## config.mk

```make
export PLATFORM = asap7
export DESIGN_NAME = bcd_mod_counter
export DESIGN_NICKNAME = d
export VERILOG_FILES = /design/src/rtl/counter_pkg.sv /design/src/rtl/bcd_digit.sv /design/src/rtl/bcd_mod_counter.sv
export SDC_FILE = /design/constraint.sdc
export NUM_CORES = 1
export LEC_CHECK = 0
export BUFFER_PORTS_ARGS = -buffer_cell BUFx4_ASAP7_75t_R
export CORE_ASPECT_RATIO = 0.5
export CORE_UTILIZATION = 25
export CORNER = BC
export CTS_CLUSTER_SIZE = 10
export DETAILED_ROUTE_END_ITERATION = 10
export GPL_TIMING_DRIVEN = 0
export HOLD_SLACK_MARGIN = 10.0
export PLACE_DENSITY = 0.44
export SLEW_MARGIN = 40
export SYNTH_ARGS = -nofsm -noshare
export SYNTH_HDL_FRONTEND = slang
export SYNTH_SLANG_ARGS = --single-unit
```

## constraint.sdc

```tcl
# times in ps, capacitances in fF
create_clock -name clk -period 630 [get_ports clk]
set_input_delay 126 -clock clk [delete_from_list [all_inputs] [get_ports clk]]
set_output_delay 126 -clock clk [all_outputs]
set_load 1 [all_outputs]
```

## src/rtl/counter_pkg.sv

```systemverilog
// Shared constants and helpers for the BCD counter family.
// to_bcd is evaluated at elaboration to build per-instance limits.
package counter_pkg;

  localparam int         BCD_W   = 4;
  localparam logic [3:0] BCD_MAX = 4'd9;

  function automatic logic [31:0] to_bcd(
    input int v,
    input int ndig
  );
    logic [31:0] r;
    int          x;
    r = '0;
    x = v;
    for (int i = 0; i < 8; i++) begin
      if (i < ndig) begin
        r[i*4 +: 4] = 4'(x % 10);
        x           = x / 10;
      end
    end
    return r;
  endfunction

endpackage

```

## src/rtl/bcd_digit.sv

```systemverilog
// One BCD decade cell: clear, load, increment or decrement
// with ripple carry/borrow to the next decade.
module bcd_digit
  import counter_pkg::*;
(
  input  logic             clk,
  input  logic             reset,
  input  logic             zero,
  input  logic             ld,
  input  logic [BCD_W-1:0] ld_val,
  input  logic             inc,
  input  logic             dec,
  output logic [BCD_W-1:0] digit,
  output logic             carry,
  output logic             borrow
);

  always_ff @(posedge clk or negedge reset) begin
    if (!reset) begin
      digit <= '0;
    end else if (zero) begin
      digit <= '0;
    end else if (ld) begin
      digit <= ld_val;
    end else if (inc) begin
      digit <= (digit == BCD_MAX) ? '0 : digit + 4'd1;
    end else if (dec) begin
      digit <= (digit == '0) ? BCD_MAX : digit - 4'd1;
    end
  end

  assign carry  = inc & (digit == BCD_MAX);
  assign borrow = dec & (digit == '0);

endmodule

```

## src/rtl/bcd_mod_counter.sv

```systemverilog
// Multi-digit BCD up/down counter with programmable modulus,
// wrap or saturate at the limits, and checked parallel load.
module bcd_mod_counter
  import counter_pkg::*;
#(
  parameter int NDIGITS  = 2,
  parameter int MODULUS  = 60,
  parameter int SATURATE = 0
) (
  input  logic                   clk,
  input  logic                   reset,
  input  logic                   clr,
  input  logic                   load,
  input  logic [BCD_W*NDIGITS-1:0] load_val,
  input  logic                   en,
  input  logic                   up,
  output logic [BCD_W*NDIGITS-1:0] cnt,
  output logic                   tc,
  output logic                   wrapped,
  output logic                   load_err
);

  localparam int           W    = BCD_W * NDIGITS;
  localparam logic [W-1:0] MAXV = W'(to_bcd(MODULUS - 1, NDIGITS));
  localparam bit           SAT  = (SATURATE != 0);

  logic             at_max;
  logic             at_zero;
  logic             step_up;
  logic             step_dn;
  logic             wrap_up;
  logic             wrap_dn;
  logic             lv_ok;
  logic             zero_all;
  logic             ld_all;
  logic [W-1:0]     ld_bus;
  logic [NDIGITS:0] ci;
  logic [NDIGITS:0] bi;
  logic [NDIGITS-1:0] dig_ok;
  logic             unused_cout;

  assign at_max  = (cnt == MAXV);
  assign at_zero = (cnt == '0);
  assign step_up = en & up & ~clr & ~load;
  assign step_dn = en & ~up & ~clr & ~load;
  assign wrap_up = step_up & at_max;
  assign wrap_dn = step_dn & at_zero;
  assign tc      = wrap_up | wrap_dn;

  // Valid BCD digits compare numerically as plain binary.
  assign lv_ok = (&dig_ok) & (load_val <= MAXV);

  assign zero_all = clr | (wrap_up & ~SAT);
  assign ld_all   = (load & ~clr & lv_ok) | (wrap_dn & ~SAT);
  assign ld_bus   = load ? load_val : MAXV;

  assign ci[0] = step_up & ~at_max;
  assign bi[0] = step_dn & ~at_zero;

  for (genvar g = 0; g < NDIGITS; g++) begin : g_dig
    bcd_digit u_dig (
      .clk    (clk),
      .reset  (reset),
      .zero   (zero_all),
      .ld     (ld_all),
      .ld_val (ld_bus[g*BCD_W +: BCD_W]),
      .inc    (ci[g]),
      .dec    (bi[g]),
      .digit  (cnt[g*BCD_W +: BCD_W]),
      .carry  (ci[g+1]),
      .borrow (bi[g+1])
    );
    assign dig_ok[g] = (load_val[g*BCD_W +: BCD_W] <= BCD_MAX);
  end

  // The limit compares stop the chain before it leaves the top digit.
  assign unused_cout = ci[NDIGITS] | bi[NDIGITS];

  always_ff @(posedge clk or negedge reset) begin
    if (!reset) begin
      wrapped  <= 1'b0;
      load_err <= 1'b0;
    end else begin
      wrapped  <= ~SAT & (wrap_up | wrap_dn);
      load_err <= load & ~clr & ~lv_ok;
    end
  end

endmodule

```

Word-level counts from Yosys, hierarchy flattened
Index checks and enable logic that the tools add are counted.
{"block": "totals", "register_bits": 10, "latchBits": 0, "mem_bits_rw": 0, "mem_bits_ro": 0, "output_inout_bits": 11, "word_cells": 58, "n_memories": 0}
{"block": "classes", "addsub": 4, "multipliers": 0, "div": 0, "n_lt_le_gt_ge": 3, "n_eq_ne": 3, "shift": 0, "n_mux": 13, "bitwise": 25, "n_reduce_logical": 6}
{"cell": "4-bit 2-to-1 mux", "n": 12}
{"cell": "1-bit bitwise AND", "n": 16}
{"cell": "4-bit by 1-bit adder with 4-bit output (second input constant)", "n": 2}
{"cell": "4-bit == test (second input constant)", "n": 2}
{"cell": "8-bit by 7-bit == test with 1-bit output (second input constant)", "n": 1}
{"cell": "4-bit less-or-equal comparator (second input constant)", "n": 2}
{"cell": "8-bit by 7-bit less-or-equal comparator with 1-bit output (second input constant)", "n": 1}
{"cell": "4-bit zero test", "n": 2}
{"cell": "8-bit zero test", "n": 1}
{"cell": "8-bit 2-to-1 mux", "n": 1}
{"cell": "4-bit nonzero test", "n": 2}
{"cell": "4-bit by 1-bit subtractor with 4-bit output (second input constant)", "n": 2}
{"cell": "1-bit inverter", "n": 6}
{"cell": "1-bit OR", "n": 3}
{"cell": "2-bit AND reduction", "n": 1}

Longest topological paths before layout
Gate-level depths: netlist of run 1.
{"block": "depth", "ltp_word": 10, "mapped_depth": 7}

Modules after synthesis
From an unflattened synthesis of run 1, not the netlist that was laid out.
{"block": "unflattened", "cells_unflattened": 132, "area_unflattened_um2": 15.105}
{"module": "bcd_digit", "instances": 2, "cells_per_inst": 49, "area_each_um2": 5.788, "seq_area_each_um2": 1.516}
{"module": "bcd_mod_counter", "instances": 1, "cells_per_inst": 34, "area_each_um2": 3.528, "seq_area_each_um2": 0.758}

Worst setup path before layout of run 1
No wires, ideal clock.
{"block": "synth_path", "kind": "input port to output port", "from": "input port clr", "to": "output port tc", "arrival_time_ps": 208.7, "setup_slack_ps": 295.3, "path_stages": 5, "path_buffers": 1, "path_cell_list": "NOR2x1 -> AND3x1 -> BUFx2 -> AND2x4 -> AO21x1"}
{"block": "synth_between", "elab_chain_len": 5, "word_cells_on_any_way": 8, "cone_classes": "bitwise (8)"}
{"item": "from (decl)", "line": "bcd_mod_counter.sv:12", "rtl": "input logic clr,"}
{"item": "1-bit inverter (*)", "line": "bcd_mod_counter.sv:44, bcd_mod_counter.sv:45"}
{"item": "1-bit bitwise AND, on equally long branches (2 in a row)", "line": "bcd_mod_counter.sv:44, bcd_mod_counter.sv:45"}
{"item": "1-bit bitwise AND, on equally long branches", "line": "bcd_mod_counter.sv:46, bcd_mod_counter.sv:47"}
{"item": "1-bit OR (*)", "line": "bcd_mod_counter.sv:48", "rtl": "assign tc = wrap_up | wrap_dn;"}
{"item": "to (decl)", "line": "bcd_mod_counter.sv:18", "rtl": "output logic tc,"}
Mark *: on every way between the ends. The rest lies on a longest branch, timed or not.

Final worst setup path of run 1
Same ends and word-level chain as after synthesis.

==> results of run 1 <==
## registers in the layout, indices dropped and copies added (netlist names)
| register | flops |
|---|---|
| wrapped | 1 |
| load_err | 1 |
| g_dig.u_dig.digit | 8 |
## final cells by class
class / count / area (sq um) / area share
tie: 10 / 0.4374 / 0.02234
sequential: 10 / 3.791 / 0.1936
timing repair buffer: 24 / 2.449 / 0.1251
inverter: 17 / 0.7727 / 0.03946
tap: 40 / 1.166 / 0.05957
clock buffer: 3 / 0.3062 / 0.01564
multi-input combinational: 91 / 9.769 / 0.4989
buffer: 9 / 0.8894 / 0.04542
## cell families after synthesis
family / Yosys count / share of synthesized area
DFF: 10 / 0.2483
other: 1 / 0.002865
buffers and inverters: 26 / 0.1089
and+or+nand+nor: 50 / 0.3276
AOI/OAI and AO/OA: 38 / 0.2808
xor gates and xnor gates: 3 / 0.03152
## routing by layer
metal  vias up  wire, um  GRT usage
M5           0        19    0.01585
M1         534         -          -
M6           0         0          0
M4          22        22    0.01361
M3          74       168    0.08952
M2         760       169     0.1197
M7           -         0          0
## power by group
part	total (mW)	internal (mW)	switching, mW	leakage (nW)
Clock	0.0190	0.0114	0.00762	0.228
Sequential	0.0206	0.0190	0.00158	1.04
Combinational	0.0483	0.0252	0.0231	10.7
## worst paths after layout
kind | to | slack, ps | depth (start not counted)
min reg2reg | g_dig[0].u_dig.digit[0] | 65 | 2
max | tc | 246 | 7
min in group asynchronous | g_dig[0].u_dig.digit[2] | 90 | 1
max in group asynchronous | g_dig[1].u_dig.digit[2] | 529 | 1
max reg2reg | g_dig[0].u_dig.digit[2] | 405 | 6
min | g_dig[0].u_dig.digit[0] | 65 | 2
## layout by cell type, fill, tap and decap left out, types with 2 or more instances in the layout
cell type and count:
AND2x2 4, BUFx4 27, AOI211x1 2, AO21x1 13, AO32x1 3, AND3x1 10, BUFx2 5, NAND2x1 6
TIEHIx1 10, OR3x1 6, OR4x1 7, DFFASRHQNx1 10, OAI21x1 2, OA211x2 2, OA21x2 7, BUFx6f 3
AO221x1 4, NOR2x1 4, AO22x1 3, XNOR2x2 2, INVx1 16, AND4x1 6
## worst register-to-register path, stage delays in order, from the launching register on
cell and delay (ps):
DFFASRHQNx1 51, INVx1 21, AND4x1 44, AND2x4 24, AOI211x1 27, AND2x2 27, AO222x2 28
==> flow_summary.yaml, run 1 <==
floorplan:
  pin_count: 25
  die_w_um: 13.05
  row_count: 20
  die-area_sq_um: 98.20
  die_y_um: 7.525
  core_area_sq_um: 59.49
  initial_core_util: 0.2566
routing:
  drt_iter0_markers: 30
  drtPass1Iterations: 2
  drt_wl_total_um: 381
  drc: 0
  num_vias: 1390
  vias_per_cell: 6.814
  ant_nets: 0
  wire_per_inst_um: 1.868
timing:
  setup_viol: 0
  final.setup.tns_ps: 0
  rsz0062_at_grt: "false"
  hold_viol: 0
  fmax_ghz: 2.605
  finalCriticalPeriod_ps: 383.9
  fin_worst_hold_slack_ps: 64.56
  fin_crit_sh: 0.6094
  tightest_slew_ps: 51.06
  slew_violations: 0
  relSlewSlack: 0.8404
  skew_ps: 0.9678
  setup_slack_ps: 246.1
power_and_ir_drop:
  power_mw: 0.08788
  leakage_nw: 11.97
  p_per_area_nw_per_um2: 4488
  vdd.ir_drop.worst_mv: 1.641
logic_synthesis:
  yosysUniqueCellTypes: 33
  synth_area_leaders: "DFFASRHQNx1 25%, AO21x1 7.4%, AND3x1 5.7%"
  yosys-top-cells-count: "16 x INVx1, 13 x AO21x1, 10 x AND3x1, 10 x DFFASRHQNx1"
  syn_inst: 128
  synth_top_area_share: 0.2483
  ys_seq_elements: 10
  yosysWarnings: 1
  syn_area_sq_um: 15.27
  synth_most_common_cell: "INVx1"
  synth_largest_area_cell: "DFFASRHQNx1"
  synth.avg_cell_area_sq_um: 0.1193
  ys_async_sr_fraction: 1.000
  yosys_most_used_dff: "DFFASRHQNx1"
  ys_seq_area_frac: 0.2483
outcome:
  status: "finished clean"
global_route:
  grt_pass1_vias: 1304
  grt_pass1_wl_um: 614
  grt-ovfl-total: 0
  grt_max_degree: 11
  grt_usage: 0.04858
job:
  drv_cap: 0
clocking:
  htree_levels: 1
  cts_root_buffer: "BUFx4"
  cts_tree: "done"
  clk_pin_slew_ps: 10
  ctsResizeCount: 0
  hold_buffers: 0
  clk_latency_ps: 35
  clk_path_buf_depth: 2
  cts.sinks: 10
  cts_buffers: 3
  cts_setup_buffers: 0
critical_path:
  crit_slowest_cell: "BUFx2"
  worstSetupStartpointType: "primary input"
  path_buf_inv: 3
  crit_chain: "BUFx4 > NOR2x1 > AND3x1 > BUFx2 > AND2x4 > AO21x1 > BUFx4"
  critical-path-max-stage-delay_ps: 24
  cp_max_fo: 10
  critPathTopFamily: "buffers and inverters"
  crit_path_start: "clr"
  r2r-start: "g_dig[0].u_dig.digit[3]"
  cp-end-kind: "primary output"
  critPathKind: "in2out"
  cp.required_ps: 504
  cp.arrival_ps: 258
  crit_path_frequent_cell: "BUFx4"
final_layout:
  fillCellCount: 315
  area_growth_pct: 28.27
  final_util: 0.3292
  final_cells: 204
  final_area_sq_um: 19.58
  fin_nets: 180
  diodes: 0
  drive_gt1_frac: 0.3598
placement:
  place_ws_ps: 246.7
  dp_cells: 201
  portBuffers: 24
  gp_congestion: 0.5082
  placed_area_sq_um: 19.27
  dpl.hpwl_um: 302.6
min_path:
  hold_class: "reg2reg"
  hold_start: "g_dig[0].u_dig.digit[0]"
(Power assumes the default switching activity.)
==> run 2: changes to the inputs <==
ABC_AREA = 1   (was not set)
clock period = 355 ps   (was 630 ps; I/O delays follow)
==> flow_summary.yaml, run 2 <==
logic_synthesis:
  synth_top_area_share: 0.1926
  yosysWarnings: 1
  ys_seq_area_frac: 0.1926
  yosys_most_used_dff: "DFFASRHQNx1"
  syn_area_sq_um: 19.68
  ys_async_sr_fraction: 1.000
  yosysUniqueCellTypes: 24
  synth.avg_cell_area_sq_um: 0.1200
  synth_area_leaders: "DFFASRHQNx1 19%, NAND2x1 15%, NOR2x1 14%"
  syn_inst: 164
  synth_largest_area_cell: "DFFASRHQNx1"
  yosys-top-cells-count: "34 x NAND2x1, 32 x NOR2x1, 16 x OAI21x1"
  synth_most_common_cell: "NAND2x1"
  ys_seq_elements: 10
final_layout:
  final_cell_mix: "34 x NAND2x1, 32 x NOR2x1, 26 x BUFx4"
  largest_reg_flops: 8
  area_growth_pct: 22.00
  final_common_cell: "NAND2x1"
  final_cells: 243
  top_regs: "g_dig.u_dig.digit: 8 flops, load_err: 1 flops, wrapped: 1 flops"
  regMostFlops: "g_dig.u_dig.digit"
  final_area_sq_um: 24.01
  fin_nets: 215
  drive_gt1_frac: 0.3015
  diodes: 0
  final_util: 0.3241
clocking:
  htree_levels: 1
  cts_root_buffer: "BUFx4"
  clk_path_buf_depth: 2
  clk_pin_slew_ps: 11
  cts_setup_buffers: 0
  cts.sinks: 10
  clk_latency_ps: 35
  hold_buffers: 0
  cts_buffers: 3
  cts_tree: "done"
  ctsResizeCount: 0
critical_path:
  worstSetupStartpointType: "primary input"
  cp_max_fo: 4
  cp.required_ps: 284
  critPathKind: "in2out"
  critical-path-max-stage-delay_ps: 22
  crit_chain: "BUFx4 > INVx1 > NOR2x1 > NAND2x1 > INVx1 > NAND3x1 > OAI21x1 > BUFx4"
  cp.arrival_ps: 200
  cp-end-kind: "primary output"
  crit_slowest_cell: "NAND2x1"
routing:
  ant_nets: 0
  drc: 0
  vias_per_cell: 5.535
  drt_iter0_markers: 10
  num_vias: 1345
  drt_wl_total_um: 382
  wire_per_inst_um: 1.572
  drtPass1Iterations: 3
timing:
  relSlewSlack: 0.7705
  setup_viol: 0
  fin_worst_hold_slack_ps: 34.60
  finalCriticalPeriod_ps: 271.3
  setup_slack_ps: 83.70
  fmax_ghz: 3.686
  tightest_slew_ps: 73.43
  rsz0062_at_grt: "false"
  hold_viol: 0
  fin_crit_sh: 0.7642
  final.setup.tns_ps: 0
  slew_violations: 0
  skew_ps: 1.028
global_route:
  grt_pass1_vias: 1333
  grt_usage: 0.04236
  grt_pass1_wl_um: 638
  grt_max_degree: 11
  grt-ovfl-total: 0
placement:
  dpl.hpwl_um: 336.3
  dp_cells: 240
  gp_congestion: 0.4900
  placed_area_sq_um: 23.71
  place_ws_ps: 83.07
  portBuffers: 23
floorplan:
  row_count: 22
  initial_core_util: 0.2656
  die_w_um: 14.55
  pin_count: 25
  die-area_sq_um: 120.4
  core_area_sq_um: 74.10
  die_y_um: 8.274
outcome:
  status: "finished clean"
power_and_ir_drop:
  leakage_nw: 14.78
  power_mw: 0.1456
  vdd.ir_drop.worst_mv: 1.176
  p_per_area_nw_per_um2: 6064
job:
  drv_cap: 0
min_path:
  hold_class: "in2async"
run 2: cell types whose count changed in the layout (fill, tap and decap cells not counted), moves of 9 or more:
cell,delta
AND3x1,-10
NAND2x1,+28
NOR2x1,+28
AO21x1,-9
OAI21x1,+14
NAND3x1,+10
AOI21x1,+9
run 2: final timing paths:
| kind | startpoint | endpoint | slack, ps | cells past startpoint |
|---|---|---|---|---|
| setup / recovery | en | tc | 84 | 8 |
| hold / removal | reset | g_dig[0].u_dig.digit[1] | 35 | 1 |
| setup reg to reg | g_dig[1].u_dig.digit[3] | g_dig[0].u_dig.digit[1] | 132 | 9 |
| hold reg to reg | g_dig[1].u_dig.digit[3] | g_dig[1].u_dig.digit[3] | 63 | 3 |
| max in group asynchronous | reset | g_dig[1].u_dig.digit[0] | 309 | 1 |
| min in group clk | clr | load_err | 51 | 2 |
run 2: kinds of logic after synthesis:
group | count (synthesis) | share of synthesized area
simple gates | 92 | 0.4844
flops | 10 | 0.1926
xor+xnor | 5 | 0.04074
compound gates | 32 | 0.1859
buf+inv | 24 | 0.09407
other cells | 1 | 0.002222
run 2: layer usage:
layer | part of all wire | wire length, um | up-vias | track usage
M2 | 0.48 | 184 | 708 | 0.1057
M7 | 0 | 0 | - | 0
M3 | 0.42 | 159 | 44 | 0.07351
M6 | 0 | 0 | 0 | 0
M5 | 0.058 | 22 | 0 | 0.01653
M4 | 0.039 | 15 | 20 | 0.01125
M1 | - | - | 573 | -
run 2: final cells by class:
cell class | count | area, sq um
plain buffers | 6 | 0.8456
inverters | 18 | 1.006
multi-input cells | 129 | 14.00
tie cells | 10 | 0.4374
fillers | 383 | 50.08
flip-flops and latches | 10 | 3.791
clock buffers | 3 | 0.3062
well taps | 44 | 1.283
repair buffers | 23 | 2.347
run 2: worst max-delay path, delay by kind of cell:
family / cells / cell delay, ps
compound gates: 1 / 13
buf+inv: 4 / 62
simple gates: 3 / 53
run 2: where the power goes:
group | internal, mW | switching [mW] | total (mW)
registers | 0.0289 | 0.00139 | 0.0303
logic | 0.0326 | 0.0486 | 0.0812
clock network | 0.0202 | 0.0139 | 0.0341
total | 0.0817 | 0.0639 | 0.146
==> run 3: changes to the inputs <==
clock period = 250 ps   (was 355 ps; I/O delays follow)
==> flow_summary.yaml, run 3 (synthesized netlist as in run 2, its figures left out) <==
critical_path:
  crit_chain: "NAND2x1 > NOR2x2 > NAND3x1 > OAI21x1 > BUFx4"
  r2r_cells: 9
  r2r-end: "g_dig[0].u_dig.digit[1]"
  r2r-start: "g_dig[1].u_dig.digit[3]"
  cp-end-kind: "primary output"
  reg2reg_slack_ps: 27
  cp.arrival_ps: 193
  cp.required_ps: 200
  cp_max_fo: 7
  worstSetupStartpointType: "flop"
  crit_slowest_cell: "DFFASRHQNx1"
  critical-path-max-stage-delay_ps: 55
  critPathKind: "reg2out"
routing:
  wire_per_inst_um: 1.572
  ant_nets: 0
  num_vias: 1345
  drt_iter0_markers: 10
  vias_per_cell: 5.535
  drc: 0
  drt_wl_total_um: 382
  drtPass1Iterations: 3
clocking:
  hold_buffers: 0
  cts_tree: "done"
  cts.sinks: 10
  clk_pin_slew_ps: 11
  htree_levels: 1
  ctsResizeCount: 0
  clk_path_buf_depth: 2
  cts_root_buffer: "BUFx4"
  clk_latency_ps: 35
  cts_setup_buffers: 0
  cts_buffers: 3
global_route:
  grt_usage: 0.04236
  grt-ovfl-total: 0
  grt_pass1_wl_um: 638
  grt_pass1_vias: 1333
  grt_max_degree: 11
job:
  drv_cap: 0
final_layout:
  final_common_cell: "NAND2x1"
  regArea_sq_um: 3.791
  fin_nets: 215
  multi_input_area_sq_um: 14.00
  fillCellCount: 382
  top_regs: "g_dig.u_dig.digit: 8 flops, load_err: 1 flops, wrapped: 1 flops"
  final_cells: 243
  final_cell_mix: "34 x NAND2x1, 32 x NOR2x1, 26 x BUFx4"
  area_growth_pct: 22.07
  diodes: 0
  regMostFlops: "g_dig.u_dig.digit"
  largest_reg_flops: 8
  drive_gt1_frac: 0.3015
floorplan:
  row_count: 22
  die_w_um: 14.55
  die_y_um: 8.274
  die-area_sq_um: 120.4
  initial_core_util: 0.2656
  pin_count: 25
  core_area_sq_um: 74.10
power_and_ir_drop:
  leakage_nw: 14.80
  vdd.ir_drop.worst_mv: 1.671
  p_per_area_nw_per_um2: 8609
timing:
  final.setup.tns_ps: 0
  slew_violations: 0
  tightest_slew_ps: 73.43
  setup_viol: 0
  rsz0062_at_grt: "false"
  fin_crit_sh: 0.9714
  relSlewSlack: 0.7705
  skew_ps: 1.028
  setup_slack_ps: 7.153
  hold_viol: 0
  finalCriticalPeriod_ps: 242.8
  fmax_ghz: 4.118
placement:
  place_ws_ps: 18.63
  portBuffers: 23
  dp_cells: 240
  dpl.hpwl_um: 336.3
  gp_congestion: 0.4900
min_path:
  hold_class: "in2async"
outcome:
  status: "finished clean"
[run 3: cell count changes in the layout (fill, tap and decap cells not counted)]
| cell | previous run | this run |
|---|---|---|
| INVx2 | 5 | 4 |
| INVx3 | 2 | 3 |
[run 3: metal layers]
layer / global-route usage / vias to the layer above / wire [um]
M1: - / 573 / -
M7: 0 / - / 0
M6: 0 / 0 / 0
M3: 0.07351 / 44 / 159
M4: 0.01125 / 20 / 15
M5: 0.01653 / 0 / 22
M2: 0.1057 / 708 / 184
[run 3: cell type report]
cell class / instances / share of cell area
Inverter: 18 / 0.04248
Tap cell: 44 / 0.05340
Tie cell: 10 / 0.01820
Timing Repair Buffer: 23 / 0.09769
Buffer: 6 / 0.03519
Sequential cell: 10 / 0.1578
Multi-Input combinational cell: 129 / 0.5825
Clock buffer: 3 / 0.01274
[run 3: metrics by stage]
stage | hold slack (ps) | power, mW | utilization | area, sq um
floorplan | 33.10 | 0.1357 | - | 20.08
global placement | 58.83 | 0.1600 | 0.3200 | 23.71
detailed placement | 59.22 | 0.1601 | 0.3200 | 23.71
CTS | 13.30 | 0.2091 | 0.3241 | 24.01
global route | 13.19 | 0.2162 | 0.3243 | 24.03
finish | 13.60 | 0.2069 | 0.3243 | 24.03
[run 3: how the worst max path moves through the flow]
stage / start / endpoint / slack [ps] / cells after the start
floorplan: load / g_dig[0].u_dig.digit[0] / 48 / 8
global placement: clr / g_dig[0].u_dig.digit[1] / 19 / 10
detailed placement: clr / g_dig[0].u_dig.digit[1] / 19 / 10
CTS: g_dig[1].u_dig.digit[3] / tc / 7 / 5
global route: g_dig[1].u_dig.digit[3] / tc / 0.3 / 5
finish: g_dig[1].u_dig.digit[3] / tc / 7 / 5
[run 3: critical path: cells and delay by family (launching register included)]
kind / cells / cell delay [ps]
AND/OR/NAND/NOR: 3 / 66
flip-flops: 1 / 55
buffers and inverters: 1 / 21
AO/OA/AOI/OAI: 1 / 13
[run 3: report_power, final]
part	switching (mW)	internal, mW	total (mW)
Sequential	0.00202	0.0411	0.0431
Combinational	0.0690	0.0464	0.115
Clock	0.0198	0.0286	0.0484
Total	0.0908	0.116	0.207
